$ cat config.mk
export PLATFORM = asap7
export DESIGN_NAME = arb8_sched
export DESIGN_NICKNAME = d
export VERILOG_FILES = /design/src/rtl/arb8_pkg.sv /design/src/rtl/pri_enc8.sv /design/src/rtl/arb8_sched.sv
export SDC_FILE = /design/constraint.sdc
export NUM_CORES = 1
export LEC_CHECK = 0
export ABC_AREA = 0
export BUFFER_PORTS_ARGS = -buffer_cell BUFx2_ASAP7_75t_R
export CAP_MARGIN = 20
export CORE_MARGIN = 1.2
export CORE_UTILIZATION = 30
export CORNER = BC
export DETAILED_ROUTE_END_ITERATION = 6
export PLACE_DENSITY = 0.59
export SLEW_MARGIN = 20
export SYNTH_ARGS = -nofsm -noshare
export SYNTH_HDL_FRONTEND = slang
export SYNTH_SLANG_ARGS = --single-unit
$ cat constraint.sdc
# times in ps, capacitances in fF
create_clock -name clk -period 690 [get_ports clk]
set_input_delay 138 -clock clk [delete_from_list [all_inputs] [get_ports clk]]
set_output_delay 138 -clock clk [all_outputs]
set_load 0.5 [all_outputs]
$ cat src/rtl/arb8_pkg.sv
// Shared types, constants and helpers for the eight-requester arbitration scheduler.
package arb8_pkg;

    typedef enum logic {
        IDLE  = 1'b0,
        GRANT = 1'b1
    } state_t;

    localparam int N_REQ = 8;
    localparam int IDX_W = 3;

    // Rotate an 8-bit vector right by s positions: bit j of the result is v[(j+s) mod 8].
    function automatic logic [N_REQ-1:0] rot_right8(
        input logic [N_REQ-1:0] v,
        input logic [IDX_W-1:0] s
    );
        logic [2*N_REQ-1:0] dbl_s;
        dbl_s = {v, v} >> s;
        return dbl_s[N_REQ-1:0];
    endfunction

endpackage

$ cat src/rtl/pri_enc8.sv
// Combinational 8-to-3 priority encoder: reports the highest set index and whether any bit is set.
module pri_enc8
    import arb8_pkg::*;
(
    input  logic [N_REQ-1:0] vec,
    output logic [IDX_W-1:0] idx,
    output logic             any
);

    // Later (higher) indices overwrite earlier ones, so the highest set bit wins.
    always_comb begin
        idx = {IDX_W{1'b0}};
        for (int i = 0; i < N_REQ; i++) begin
            idx = vec[i] ? IDX_W'(i) : idx;
        end
    end

    assign any = |vec;

endmodule

$ cat src/rtl/arb8_sched.sv
// Eight-requester scheduler: fixed-priority or round-robin arbitration with a bounded hold time.
module arb8_sched
    import arb8_pkg::*;
#(
    parameter int MAX_HOLD = 16
) (
    input  logic             clk,
    input  logic             rst,
    input  logic [N_REQ-1:0] req,
    input  logic             rr_en,
    output logic [N_REQ-1:0] gnt,
    output logic [IDX_W-1:0] gnt_idx,
    output logic             gnt_valid,
    output logic             timeout
);

    localparam logic [7:0] MAX_HOLD_C = 8'(MAX_HOLD);

    state_t           state_r;
    state_t           state_nxt_s;
    logic [IDX_W-1:0] last_r;
    logic [IDX_W-1:0] last_nxt_s;
    logic [7:0]       hold_cnt_r;
    logic [7:0]       hold_nxt_s;
    logic             mode_r;
    logic             mode_nxt_s;
    logic [N_REQ-1:0] gnt_nxt_s;
    logic [IDX_W-1:0] idx_nxt_s;
    logic             valid_nxt_s;
    logic             timeout_nxt_s;

    logic [IDX_W-1:0] rot_amt_s;
    logic [N_REQ-1:0] enc_in_s;
    logic [IDX_W-1:0] enc_idx_s;
    logic             enc_any_s;
    logic [IDX_W-1:0] win_idx_s;
    logic             owner_req_s;
    logic             at_max_s;

    // A zero rotation makes round-robin degenerate to fixed priority, so one encoder serves both.
    assign rot_amt_s   = rr_en ? last_r : 3'd0;
    assign enc_in_s    = rot_right8(req, rot_amt_s);
    assign win_idx_s   = enc_idx_s + rot_amt_s;
    assign owner_req_s = req[gnt_idx];
    assign at_max_s    = (hold_cnt_r == MAX_HOLD_C);

    pri_enc8 u_enc (
        .vec (enc_in_s),
        .idx (enc_idx_s),
        .any (enc_any_s)
    );

    // State register.
    always_ff @(posedge clk) begin
        if (rst) begin
            state_r <= IDLE;
        end else begin
            state_r <= state_nxt_s;
        end
    end

    // Next-state decision: arbitrate from IDLE, leave GRANT on release or hold expiry.
    always_comb begin
        state_nxt_s = state_r;
        case (state_r)
            IDLE: begin
                if (enc_any_s) begin
                    state_nxt_s = GRANT;
                end else begin
                    state_nxt_s = IDLE;
                end
            end
            GRANT: begin
                if (!owner_req_s || at_max_s) begin
                    state_nxt_s = IDLE;
                end else begin
                    state_nxt_s = GRANT;
                end
            end
            default: state_nxt_s = IDLE;
        endcase
    end

    // Next values of the registered outputs, hold counter, last owner and latched mode.
    always_comb begin
        gnt_nxt_s     = gnt;
        idx_nxt_s     = gnt_idx;
        valid_nxt_s   = gnt_valid;
        timeout_nxt_s = 1'b0;
        last_nxt_s    = last_r;
        hold_nxt_s    = hold_cnt_r;
        mode_nxt_s    = mode_r;
        case (state_r)
            IDLE: begin
                if (enc_any_s) begin
                    gnt_nxt_s   = 8'b0000_0001 << win_idx_s;
                    idx_nxt_s   = win_idx_s;
                    valid_nxt_s = 1'b1;
                    hold_nxt_s  = 8'd1;
                    mode_nxt_s  = rr_en;
                end else begin
                    gnt_nxt_s   = 8'b0000_0000;
                    idx_nxt_s   = 3'd0;
                    valid_nxt_s = 1'b0;
                    hold_nxt_s  = 8'd0;
                end
            end
            GRANT: begin
                // Release outranks expiry, so a simultaneous drop never pulses timeout.
                if (!owner_req_s) begin
                    gnt_nxt_s   = 8'b0000_0000;
                    idx_nxt_s   = 3'd0;
                    valid_nxt_s = 1'b0;
                    hold_nxt_s  = 8'd0;
                    if (mode_r) begin
                        last_nxt_s = gnt_idx;
                    end else begin
                        last_nxt_s = last_r;
                    end
                end else if (at_max_s) begin
                    gnt_nxt_s     = 8'b0000_0000;
                    idx_nxt_s     = 3'd0;
                    valid_nxt_s   = 1'b0;
                    hold_nxt_s    = 8'd0;
                    timeout_nxt_s = 1'b1;
                    last_nxt_s    = gnt_idx;
                end else if (hold_cnt_r < MAX_HOLD_C) begin
                    hold_nxt_s = hold_cnt_r + 8'd1;
                end else begin
                    hold_nxt_s = hold_cnt_r;
                end
            end
            default: begin
                gnt_nxt_s   = 8'b0000_0000;
                idx_nxt_s   = 3'd0;
                valid_nxt_s = 1'b0;
                hold_nxt_s  = 8'd0;
            end
        endcase
    end

    // Output and bookkeeping registers.
    always_ff @(posedge clk) begin
        if (rst) begin
            gnt        <= 8'b0000_0000;
            gnt_idx    <= 3'd0;
            gnt_valid  <= 1'b0;
            timeout    <= 1'b0;
            last_r     <= 3'd0;
            hold_cnt_r <= 8'd0;
            mode_r     <= 1'b0;
        end else begin
            gnt        <= gnt_nxt_s;
            gnt_idx    <= idx_nxt_s;
            gnt_valid  <= valid_nxt_s;
            timeout    <= timeout_nxt_s;
            last_r     <= last_nxt_s;
            hold_cnt_r <= hold_nxt_s;
            mode_r     <= mode_nxt_s;
        end
    end

endmodule

### Word level (Yosys, flattened, before mapping)

Index checks and enable logic that the tools add are counted.

* add/subtract/negate cells: 2
* order comparisons: 2
* equal/unequal tests: 4
* shift-type cells: 2
* muxes and demuxes: 33
* bitwise gates (word level): 2
* reductions and logical operators: 7

Operators by type and width (number)
* 8-bit 2-to-1 mux: 6
* 3-bit 2-to-1 mux: 13
* 8-bit one-hot mux with 2 select lines: 2
* 16-bit by 3-bit >> shifter with 8-bit output: 1
* 8-bit by 1-bit adder with 8-bit output, second input constant: 1
* 8-bit by 5-bit equality test with 1-bit output, second input constant: 1
* 8-bit by 5-bit < comparator with 1-bit output, second input constant: 1
* 1-bit 2-to-1 mux: 8
* 8-bit OR reduction: 1
* 1-bit by 3-bit left shift with 8-bit output, first input constant: 1
* 3-bit one-hot mux with 2 select lines: 1
* 3-bit by 4-bit < comparator with 1-bit output, second input constant: 1
* 4-bit by 2-bit inequality test with 1-bit output, second input constant: 1
* 1-bit one-hot mux with 2 select lines: 2
* 3-bit adder: 1
* 1-bit binary-select mux with 3-bit select: 1
* 3-bit by 2-bit inequality test with 1-bit output, second input constant: 1
* 3-bit AND reduction: 1
* 3-bit OR reduction: 1
* 2-bit by 1-bit inequality test with 1-bit output, second input constant: 1
* 1-bit inverter: 2
* 2-bit AND reduction: 1
* 2-bit nonzero test: 1
* 1-bit zero test: 1
* 1-bit logical OR: 1

* bits in registers: 26
* bits of input ports: 11
* output and inout port bits: 13
* word-level logic and storage cells: 60

### Longest topological paths before layout

Gate-level depths: netlist of run 1.

* depth after elaboration: 13
* depth in mapped cells: 13
* mapped depth without buffers: 12

### Cells and area by module

A second synthesis of run 1 with hierarchy kept.

* cells, all modules: 199
* area total of the unflattened synthesis: 25.500 um^2

Modules (own cells, without submodules)
* arb8_sched: times used 1, cells an instance 189, area each 24.582 um^2, seq. area each 7.582 um^2
* pri_enc8: times used 1, cells an instance 10, area each 0.919 um^2, seq. area each 0.000 um^2

### Worst setup path after synthesis of run 1

Ideal clock, no wire load.

* kind: input to register
* start point: input rr_en
* end point: register gnt[4]
* library setup time: 15.4 ps
* arrival: 399.6 ps
* data required time: 674.6 ps
* setup slack: 275.0 ps
* stages on the path: 13
* path buffers: 1
* cell sequence: INVx4 > BUFx12f > OA21x2 > OA33x2 > OA211x2 > AO21x1 > AOI211x1 > INVx1 > FAx1 > XNOR2x2 > XOR2x2 > AND3x1 > AO32x1

* word-level cells in the longest chain between the ends: 13
* elaborated cells between the ends (all ways): 14
* those cells by class: 1 x add/sub; 2 x shift; 10 x mux; 1 x reduce/logical

RTL lines
* from (decl): RTL line arb8_sched.sv:10 `input logic rr_en,`
* 3-bit 2-to-1 mux (*): RTL line arb8_sched.sv:41 `assign rot_amt_s = rr_en ? last_r : 3'd0;`
* 16-bit by 3-bit >> shifter with 8-bit output: RTL line arb8_pkg.sv:18 `dbl_s = {v, v} >> s;`
* 1-bit 2-to-1 mux: RTL line pri_enc8.sv:14 `idx = vec[i] ? IDX_W'(i) : idx;`
* 3-bit 2-to-1 mux (6 in series): RTL line pri_enc8.sv:14
* 3-bit adder: RTL line arb8_sched.sv:43 `assign win_idx_s = enc_idx_s + rot_amt_s;`
* 1-bit by 3-bit left shift with 8-bit output: RTL line arb8_sched.sv:96 `gnt_nxt_s = 8'b0000_0001 << win_idx_s;`
* 8-bit 2-to-1 mux (*): RTL line arb8_sched.sv:95 `if (enc_any_s) begin`
* 8-bit one-hot mux with 2 select lines (*): RTL line arb8_sched.sv:93 `case (state_r)`
* to (signal assigned): RTL line arb8_sched.sv:153 `gnt <= gnt_nxt_s;`
* to (decl): RTL line arb8_sched.sv:11 `output logic [N_REQ-1:0] gnt,`

Every way passes the cells marked *; elsewhere a longest branch is shown, timed or not.
A chain may end at the register's enable or synchronous reset.

### Final worst setup path of run 1

* start point: input rr_en
* end point: register gnt[6]

Same word-level chain as after synthesis.

==> results.txt, run 1 <==
----------------------------------------------------
[Status]
  Status ... complete, no violations

[Timing]
  Measured slew at the worst slew-check pin ... just over 60 ps
  Accumulated negative setup slack ... 0 ps
  Tcrit/Tclk final ... 0.6151
  Final setup violation count ... 0
  Headroom to the max-slew limit ... 0.8108
  Number of hold violations in the final report ... 0
  Post-Route Skew ... 3.774 ps
  Time the worst path needs with I/O delays and setup ... ~420 ps
  Fmax ... between 2 and 2.5 GHz
  Slew Viols, Final ... 0
  Final-layout worst hold slack ... between 30 and 40 ps
  Setup repair after global routing missed its margin ... false

[Global routing]
  First-pass GRT wire length ... just over 800 um
  Largest net degree at the start of global routing ... 16
  Number of global-route vias before repair ... between 1,500 and 2,000
  Overall routing resource usage ... 0.04553
  Leftover overflow at the end of global routing ... 0

[Run]
  Total of max-cap violations ... 0

[Clocking]
  # Post-CTS Setup Buffers ... 0
  Clock slew seen by the registers of the worst setup and hold paths ... ~32 ps
  H-tree levels ... 1
  Post-CTS Resized ... 0
  Worst skew pair latency ... around 38 ps
  TritonCTS sink count ... 26
  Clock Tree Buf Depth ... 2
  TritonCTS clock tree ... done
  Cts bufs inserted ... 3
  Number of buffers inserted for hold repair after clock tree synthesis ... 0
  CTS root buffer ... BUFx2

[Layout]
  Number of diodes ... 0
  Post-layout net count ... roughly 240
  Post-synthesis to final-layout area growth ... 12.70%
  Ratio of cells with drive above 1 in the final layout ... 0.4286
  Final Core Density ... 0.3528

[Floorplan]
  Die Span Y ... about 12 um
  I/O pin count ... 24
  Floorplan row count ... 33
  Initial Util ... 0.3130
  Die Footprint ... around 140 um2
  Area inside the core boundary ... 81.79 um2
  Die Span X ... 11.64 um

[Route]
  Vias ... 2,054
  Antenna Violating Nets Remaining ... 0
  Routed length on M4 ... approximately 38 um
  Starting DRC count in detailed routing ... between 80 and 90
  Post-detailed-route wirelength per cell ... about 1.7 um
  Number of iterations in the first detailed-routing pass ... 4
  M2 WL ... ~210 um
  Sum of M3 wire segment lengths after detailed routing ... ~250 um
  Routed wire length ... between 500 and 600 um
  Number of remaining DRC errors ... 0
  Drt via density ... between 6 and 7

[Critical path]
  Cells along the critical path ... BUFx2, INVx4, OR3x2, OA33x2, OA211x2, AO21x1, AOI211x1, INVx1, FAx1, XNOR2x2, XOR2x2, AND3x1, AO32x1
  Count of buffering cells on the critical path with inverters included ... 3
  Endpoint required time on the critical path ... just over 700 ps
  Depth of the worst register-to-register path ... 12
  Max FO, Critical Path ... 14
  R2r endpoint ... gnt[6]$_SDFFE_PP0P_
  Cell with the biggest individual delay on the critical path ... OR3x2
  Minimum setup slack among reg-to-reg paths ... between 300 and 400 ps
  Top delay family on crit path ... compound AO/OA/AOI/OAI gates
  Critical path endpoint category ... flip-flop
  CP Launch Type ... input port
  Worst Path Arrival ... 453 ps
  Largest stage delay on the critical path ... about 34 ps
  Crit Reg-Reg Startpoint ... last_r[0]$_SDFFE_PP0P_
  Kind of critical path ... in -> reg

[Yosys]
  Fraction of post-synthesis cell area in the top cell type by area ... 0.2961
  Mapped Nets ... ~220
  Count of distinct cell types in the synthesized netlist ... 37
  Most area-consuming cells after synthesis ... DFFHQNx1, NAND2x1, OA33x2
  Number of synthesized register bits ... 26
  Post-Syn Area ... 25.60 um2
  Post-synthesis instance total ... 209
  Warnings, synthesis ... 1
  Asr flop ratio synth ... 0
  Most used flip-flop cell after synthesis ... DFFHQNx1
  Part of the Yosys area used for sequential elements ... 0.2961
  Cell type with the highest aggregate area in the netlist ... DFFHQNx1
  Average footprint of a synthesized cell ... roughly 0.12 um2

[Power and ir drop]
  Switching part of the total power ... 0.3583
  Internal power summed over all cells ... approximately 0.00011 W
  PD cells ... between 6000 and 7000 nW/um2
  Logic gate share of total power ... 0.442
  Leakage ... between 15 and 20 nW
  Switching Power ... between 0.00006 and 0.00007 W
  Fraction of power consumed by the clock network ... 0.139
  VDD IR max ... 1.046 mV
  Sequential share of power ... 0.419

[Min path]
  WHS Path Cells ... 1
  Path class of the lowest-slack min-delay path ... reg -> reg
  Origin of the worst min-delay path ... gnt_valid$_SDFFE_PP0P_
  WHS Endpoint ... gnt_valid$_SDFFE_PP0P_

[Placement]
  Post-detailed-placement half-perimeter wirelength ... approximately 420 um
  Final Wtd Congestion ... approximately 0.53
  Count of port buffers added during placement ... 23

----------------------------------------------------
## power by group through the flow
stage	logic [W]	registers [W]	clock network (W)
floorplan	0.0000696	0.0000737	0
global placement	0.0000782	0.0000766	0
detailed placement	0.0000783	0.0000765	0
CTS	0.0000783	0.0000743	0.0000248
global route	0.0000821	0.0000749	0.0000267
finish	0.0000782	0.0000742	0.0000247
## stage by stage
step,setup slack [ps],instance area (um2),cells,power [W]
detailed placement,222.8,28.56,293,0.0001548
CTS,266.7,28.85,297,0.0001774
global placement,228.1,28.56,293,0.0001548
finish,265.6,28.85,297,0.0001771
floorplan,275.0,25.60,209,0.0001433
global route,256.0,28.85,297,0.0001837
## state kept, by name (all words and copies together), names as in the netlist
signal,flops
gnt,8
hold_cnt_r,8
gnt_idx,3
last_r,3
gnt_valid,1
mode_r,1
state_r,1
timeout,1
## logic make-up (layout without fill, tap and decap cells)
logic type,after synthesis,after routing,synth area share
and+or+nand+nor,84,84,0.3058
AOI/OAI and AO/OA,57,57,0.2785
buffers and inverters,36,58,0.08030
DFF,26,26,0.2961
xor gates and xnor gates,5,5,0.03132
adders and majority gates,1,1,0.007973
## worst reg2reg max path, stage delays in order, from the launching register on
cell and delay, ps:
DFFHQNx1 65, INVx2 25, AND3x1 23, OA33x2 31, OA211x2 31, AO21x1 21, AOI211x1 20, INVx1 14
FAx1 19, XNOR2x2 31, XOR2x2 26, AND3x1 22, AO32x1 19
## routing by layer
metal / part of all wire / vias up / GRT usage
M1: - / 804 / -
M2: 0.42 / 1113 / 0.1071
M3: 0.48 / 116 / 0.09042
M4: 0.074 / 21 / 0.01030
M5: 0.031 / 0 / 0.01275
M6: 0 / 0 / 0
M7: 0 / - / 0
## area by class of cell
type                    count  area [um2]
clock inverters             1     0.07290
well taps                  66       1.925
repair buffers             23       1.677
flip-flops and latches     26       7.582
clock buffers               3      0.2187
multi-input cells         147       15.97
inverters                  31       1.414
fillers                   440       52.94
## cell usage in the layout (no fill, tap or decap), types with 2 or more instances in the layout
master	instances
AND2x2	11
AND2x4	3
AND3x1	19
AO21x1	4
AO32x1	5
AO32x2	4
AOI211x1	2
AOI21x1	3
BUFx2	26
DFFHQNx1	26
INVx1	29
NAND2x1	22
NOR2x1	4
OA211x2	12
OA21x2	11
OA31x2	2
OA33x2	12
OR2x2	3
OR3x1	11
OR3x2	2
OR3x4	2
OR4x1	2
XNOR2x2	4
## cell usage after synthesis, types with 3 or more instances
| master | number |
|---|---|
| INVx1 | 29 |
| DFFHQNx1 | 26 |
| NAND2x1 | 22 |
| AND3x1 | 19 |
| OA211x2 | 12 |
| OA33x2 | 12 |
| AND2x2 | 11 |
| OA21x2 | 11 |
| OR3x1 | 11 |
| AO32x1 | 5 |
| AO21x1 | 4 |
| AO32x2 | 4 |
| NOR2x1 | 4 |
| XNOR2x2 | 4 |
| AND2x4 | 3 |
| AOI21x1 | 3 |
| OR2x2 | 3 |
## how the worst max path moves through the flow
| stage | startpoint | to | cells past startpoint |
|---|---|---|---|
| 3_3_place_gp | rr_en | gnt[4]$_SDFFE_PP0P_ | 13 |
| 5_1_grt | rr_en | gnt[6]$_SDFFE_PP0P_ | 13 |
| 2_1_floorplan | rr_en | gnt[4]$_SDFFE_PP0P_ | 13 |
| 3_5_place_dp | rr_en | gnt[6]$_SDFFE_PP0P_ | 13 |
| 4_1_cts | rr_en | gnt[6]$_SDFFE_PP0P_ | 13 |
| 6_report | rr_en | gnt[6]$_SDFFE_PP0P_ | 13 |
No activity file was read; power rests on OpenSTA's default activity.
==> run 2: changes to the inputs <==
Clock period 690 ps to 435 ps, I/O delays scaled along.
==> results.txt, run 2 (same netlist as run 1, synthesis figures left out) <==
----------------------------------------------------
[Status]
  Status ... complete, no violations

[Floorplan]
  I/O pin count ... 24
  Area inside the core boundary ... slightly above 80 um2
  Die Span X ... between 10 and 15 um
  Floorplan row count ... 33
  Initial Util ... 0.3130
  Die Span Y ... around 12 um
  Die Footprint ... approximately 140 um2

[Layout]
  Most common library cell in the layout ignoring fill and taps ... INVx1
  Post-layout net count ... 245
  Top Registers ... gnt: 8 flops, hold_cnt_r: 8 flops
  Sequential cell area ... about 7.6 um2
  Post-synthesis to final-layout area growth ... 13.21%
  Multi-input logic area ... roughly 16 um2
  Count of non-filler cells in the finished layout ... 298
  Number of fillers in the final layout ... a little over 400
  Ratio of cells with drive above 1 in the final layout ... 0.4310
  Number of diodes ... 0
  Commonest cells after routing, fill and taps aside ... INVx1, BUFx2, DFFHQNx1

[Timing]
  Tcrit/Tclk final ... 0.8231
  Setup repair after global routing missed its margin ... false
  Measured slew at the worst slew-check pin ... 61.68 ps
  Accumulated negative setup slack ... 0 ps
  Fmax ... around 2.8 GHz
  Final worst slack ... about 77 ps
  Time the worst path needs with I/O delays and setup ... about 360 ps
  Number of hold violations in the final report ... 0
  Headroom to the max-slew limit ... 0.8073
  Slew Viols, Final ... 0
  Final setup violation count ... 0
  Post-Route Skew ... approximately 3.0 ps

[Clocking]
  TritonCTS clock tree ... done
  CTS root buffer ... BUFx2
  # Post-CTS Setup Buffers ... 0
  Post-CTS Resized ... 0
  Clock Tree Buf Depth ... 2
  Number of buffers inserted for hold repair after clock tree synthesis ... 0
  TritonCTS sink count ... 26
  Worst skew pair latency ... 37 ps
  Cts bufs inserted ... 3
  Clock slew seen by the registers of the worst setup and hold paths ... between 30 and 40 ps
  H-tree levels ... 1

[Critical path]
  Depth of the worst register-to-register path ... 12
  CP Launch Type ... flip-flop
  Endpoint required time on the critical path ... approximately 460 ps
  R2r endpoint ... gnt[4]$_SDFFE_PP0P_
  Crit Reg-Reg Startpoint ... last_r[0]$_SDFFE_PP0P_
  Critical path endpoint category ... flip-flop
  Kind of critical path ... reg -> reg
  Minimum setup slack among reg-to-reg paths ... ~77 ps
  Max FO, Critical Path ... 10
  Worst Path Arrival ... 387 ps

[Power and ir drop]
  Switching part of the total power ... 0.3501
  Logic gate share of total power ... 0.437
  Leakage ... between 15 and 20 nW
  Sequential share of power ... 0.415
  Switching Power ... between 0.00009 and 0.0001 W
  Internal power summed over all cells ... between 0.00015 and 0.0002 W
  PD cells ... about 9800 nW/um2
  Fraction of power consumed by the clock network ... 0.148
  VDD IR max ... ~2.0 mV

[Global routing]
  First-pass GRT wire length ... roughly 840 um
  Leftover overflow at the end of global routing ... 0
  Number of global-route vias before repair ... roughly 1,800
  Largest net degree at the start of global routing ... 15
  Overall routing resource usage ... 0.04692

[Placement]
  Post-detailed-placement half-perimeter wirelength ... just over 400 um
  Count of port buffers added during placement ... 23
  Final Wtd Congestion ... between 0.5 and 0.6
  Post-placement worst setup slack ... between 30 and 40 ps
  Placed cell count ... around 290

[Route]
  Number of iterations in the first detailed-routing pass ... 3
  Routed wire length ... a little over 500 um
  Antenna Violating Nets Remaining ... 0
  Post-detailed-route wirelength per cell ... about 1.7 um
  Starting DRC count in detailed routing ... 47
  Number of remaining DRC errors ... 0
  Vias ... around 1,900
  Drt via density ... around 6.5

[Min path]
  Path class of the lowest-slack min-delay path ... reg -> reg
  Origin of the worst min-delay path ... gnt_valid$_SDFFE_PP0P_
  WHS Endpoint ... gnt_valid$_SDFFE_PP0P_
  WHS Path Cells ... 1

[Run]
  Total of max-cap violations ... 0

----------------------------------------------------
==> run 2: through the flow <==
stage	hold slack (ps)	instance area [um2]	power (W)	util
finish	36.97	28.99	0.0002839	0.3544
global route	38.85	28.99	0.0002951	0.3544
CTS	37.32	28.99	0.0002859	0.3544
detailed placement	35.53	28.65	0.0002462	0.3503
global placement	35.39	28.65	0.0002460	0.3503
floorplan	34.31	25.60	0.0002272	-
==> run 2: worst max-delay path, cell delays in order (launching register included) <==
cell and delay [ps]:
DFFHQNx1 66, INVx2 24, AND3x1 22, OA33x2 30
OA211x2 31, AO21x1 21, AOI211x1 20, INVx1 14
FAx1 20, XNOR2x2 31, XOR2x2 25, AND3x1 22
AO32x1 19
==> run 2: worst max path at each step <==
stage	start	endpoint	cells after the start
floorplan	rr_en	gnt[4]$_SDFFE_PP0P_	13
global placement	rr_en	gnt[4]$_SDFFE_PP0P_	13
detailed placement	rr_en	gnt[6]$_SDFFE_PP0P_	13
CTS	last_r[0]$_SDFFE_PP0P_	gnt[6]$_SDFFE_PP0P_	12
global route	last_r[0]$_SDFFE_PP0P_	gnt[4]$_SDFFE_PP0P_	12
finish	last_r[0]$_SDFFE_PP0P_	gnt[4]$_SDFFE_PP0P_	12
==> run 2: final cells by class <==
cell class,instances,area share
Tap cell,66,0.06640
Sequential cell,26,0.2616
Multi-Input combinational cell,147,0.5508
Clock buffer,4,0.01157
Timing Repair Buffer,24,0.06087
Inverter,31,0.04879
==> run 2: power by group through the flow <==
stage	Sequential, W	Clock [W]	Combinational, W
6_report	0.000118	0.0000421	0.000124
3_3_place_gp	0.000122	0	0.000124
2_1_floorplan	0.000117	0	0.000110
5_1_grt	0.000119	0.0000453	0.000131
4_1_cts	0.000118	0.0000432	0.000125
3_5_place_dp	0.000121	0	0.000125
==> run 2: metal layers <==
layer / track usage / wire length [um]
M2: 0.1091 / 201
M3: 0.09222 / 254
M4: 0.01089 / 39
M5: 0.01548 / 18
M6: 0 / 0
M7: 0 / 0
==> run 3: changes to the inputs <==
Settings changed: ABC_AREA 0 to 1, PLACE_DENSITY 0.59 to 0.58.
Clock period 435 ps to 351 ps, I/O delays scaled along.
==> results.txt, run 3 <==
----------------------------------------------------
[Status]
  Status ... complete, no violations

[Global routing]
  Number of global-route vias before repair ... between 1,500 and 2,000
  Overall routing resource usage ... 0.04367
  First-pass GRT wire length ... roughly 860 um
  Leftover overflow at the end of global routing ... 0
  Largest net degree at the start of global routing ... 15

[Timing]
  Headroom to the max-slew limit ... 0.8167
  Tcrit/Tclk final ... 0.8998
  Final worst slack ... 35.18 ps
  Setup repair after global routing missed its margin ... false
  Fmax ... approximately 3.2 GHz
  Final setup violation count ... 0
  Slew Viols, Final ... 0
  Measured slew at the worst slew-check pin ... approximately 60 ps
  Number of hold violations in the final report ... 0
  Accumulated negative setup slack ... 0 ps
  Post-Route Skew ... roughly 4.2 ps
  Time the worst path needs with I/O delays and setup ... around 320 ps

[Route]
  Number of remaining DRC errors ... 0
  Post-detailed-route wirelength per cell ... between 1 and 1.5 um
  Vias ... approximately 2,000
  Routed wire length ... roughly 510 um
  Starting DRC count in detailed routing ... 62
  Number of iterations in the first detailed-routing pass ... 3
  Antenna Violating Nets Remaining ... 0
  Drt via density ... 5.721

[Placement]
  Post-placement worst setup slack ... 1.708 ps
  Placed cell count ... 340
  Post-detailed-placement half-perimeter wirelength ... about 440 um
  Count of port buffers added during placement ... 23
  Placed inst area ... approximately 33 um2
  Final Wtd Congestion ... about 0.53

[Floorplan]
  Die Span X ... 12.08 um
  Initial Util ... 0.3096
  Area inside the core boundary ... 90.83 um2
  Die Footprint ... 146.0 um2
  Die Span Y ... about 12 um
  Floorplan row count ... 35
  I/O pin count ... 24

[Clocking]
  Number of buffers inserted for hold repair after clock tree synthesis ... 0
  Worst skew pair latency ... about 38 ps
  CTS root buffer ... BUFx2
  TritonCTS clock tree ... done
  Post-CTS Resized ... 0
  H-tree levels ... 1
  # Post-CTS Setup Buffers ... 0
  Cts bufs inserted ... 3
  Clock slew seen by the registers of the worst setup and hold paths ... 33 ps
  Clock Tree Buf Depth ... 2
  TritonCTS sink count ... 26

[Layout]
  Count of non-filler cells in the finished layout ... around 340
  Post-route cell area ... between 30 and 40 um2
  Post-layout net count ... 287
  Most common library cell in the layout ignoring fill and taps ... INVx1
  Commonest cells after routing, fill and taps aside ... INVx1, OAI21x1, BUFx2, DFFHQNx1, AOI21x1
  Number of diodes ... 0
  Number of fillers in the final layout ... 448
  Top Registers ... gnt: 8 flops, hold_cnt_r: 8 flops
  Ratio of cells with drive above 1 in the final layout ... 0.3248
  Post-synthesis to final-layout area growth ... 18.92%

[Critical path]
  Crit Reg-Reg Startpoint ... last_r[0]$_SDFFE_PP0P_
  Cells along the critical path ... BUFx3, OAI21x1, AOI21x1, OAI21x1, NAND2x1, AOI21x1, OAI21x1, AOI21x1, NOR2x1, FAx1, XNOR2x2, INVx1, OR2x2, AND2x2, NAND2x1, OAI21x1
  Cell with the biggest individual delay on the critical path ... DFFHQNx1
  Top delay family on crit path ... compound AO/OA/AOI/OAI gates
  Count of buffering cells on the critical path with inverters included ... 2
  Max FO, Critical Path ... 7
  Minimum setup slack among reg-to-reg paths ... 35 ps
  Most used cell, CP ... OAI21x1
  Largest stage delay on the critical path ... 55 ps
  CP Launch Type ... flip-flop
  Critical path endpoint category ... flip-flop
  Worst Path Arrival ... about 340 ps
  Number of cells on the critical path ... 16
  R2r endpoint ... gnt[1]$_SDFFE_PP0P_
  Kind of critical path ... reg -> reg
  Endpoint required time on the critical path ... between 300 and 400 ps
  Depth of the worst register-to-register path ... 16

[Yosys]
  Number of synthesized register bits ... 26
  Most area-consuming cells after synthesis ... DFFHQNx1, OAI21x1, AOI21x1
  Most used flip-flop cell after synthesis ... DFFHQNx1
  Cell types with the highest counts after synthesis ... INVx1, OAI21x1, DFFHQNx1
  Post-synthesis instance total ... 231
  Part of the Yosys area used for sequential elements ... 0.2696
  Post-Syn Area ... 28.13 um2
  Mapped Nets ... 243
  Fraction of post-synthesis cell area in the top cell type by area ... 0.2696
  Count of distinct cell types in the synthesized netlist ... 30
  Cell type with the highest aggregate area in the netlist ... DFFHQNx1
  Average footprint of a synthesized cell ... between 0.1 and 0.15 um2
  Cell with the most instances after synthesis ... INVx1
  Warnings, synthesis ... 1
  Asr flop ratio synth ... 0

[Min path]
  Path class of the lowest-slack min-delay path ... reg -> reg
  WHS Path Cells ... 1
  WHS Endpoint ... gnt[6]$_SDFFE_PP0P_
  Origin of the worst min-delay path ... gnt[6]$_SDFFE_PP0P_

[Power and ir drop]
  VDD IR max ... about 4.2 mV
  Leakage ... roughly 20 nW
  PD cells ... roughly 20,000 nW/um2
  Tot Pwr ... between 0.0006 and 0.0007 W

[Run]
  Total of max-cap violations ... 0

----------------------------------------------------
run 3: cell count changes after synthesis, moves of 6 or more:
cell,previous run,this run
OA211x2,12,1
OA33x2,12,0
OR3x1,11,0
AOI21x1,3,25
INVx1,29,35
AND3x1,19,7
NOR2x1,4,12
NAND3x1,1,10
OAI21x1,1,30
run 3: per-stage QoR:
stage,utilization,hold WS (ps)
after CTS,0.3682,38.32
after global placement,0.3645,36.22
after detailed placement,0.3645,36.67
after global routing,0.3682,39.76
after floorplan,-,35.16
final,0.3682,37.95
run 3: cell families after synthesis:
group / count (synthesis) / synth area share
compound gates: 83 / 0.3313
simple gates: 68 / 0.2519
buf+inv: 47 / 0.1058
flops: 26 / 0.2696
xor+xnor: 6 / 0.03421
fa+ha+maj: 1 / 0.007258
run 3: how the worst max path moves through the flow:
stage                           startpoint             endpoint  slack (ps)
global placement                     rr_en  gnt[3]$_SDFFE_PP0P_           3
finish              last_r[0]$_SDFFE_PP0P_  gnt[1]$_SDFFE_PP0P_          35
floorplan                            rr_en  gnt[0]$_SDFFE_PP0P_           3
global route        last_r[0]$_SDFFE_PP0P_  gnt[0]$_SDFFE_PP0P_          19
CTS                 last_r[0]$_SDFFE_PP0P_  gnt[0]$_SDFFE_PP0P_          36
detailed placement                   rr_en  gnt[3]$_SDFFE_PP0P_           2
run 3: layout make-up:
class	instances	area, um2	area share
multi-input cells	158	17.57	0.5253
flip-flops and latches	26	7.582	0.2267
repair buffers	44	3.747	0.1120
inverters	42	2.172	0.06495
well taps	70	2.041	0.06103
clock buffers	4	0.3353	0.01003
run 3: power breakdown:
part	total, W	internal [W]	switching (W)
registers	0.000188	0.000160	0.0000278
clock network	0.0000528	0.0000186	0.0000342
logic	0.000437	0.000189	0.000247
total	0.000677	0.000368	0.000309
run 3: per-layer routing:
layer,vias to the layer above,track usage,routed length (um)
M3,56,0.08260,243
M4,11,0.01157,30
M7,-,0,0
M6,0,0,0
M1,840,-,-
M2,1061,0.1095,229
M5,0,0.008594,8
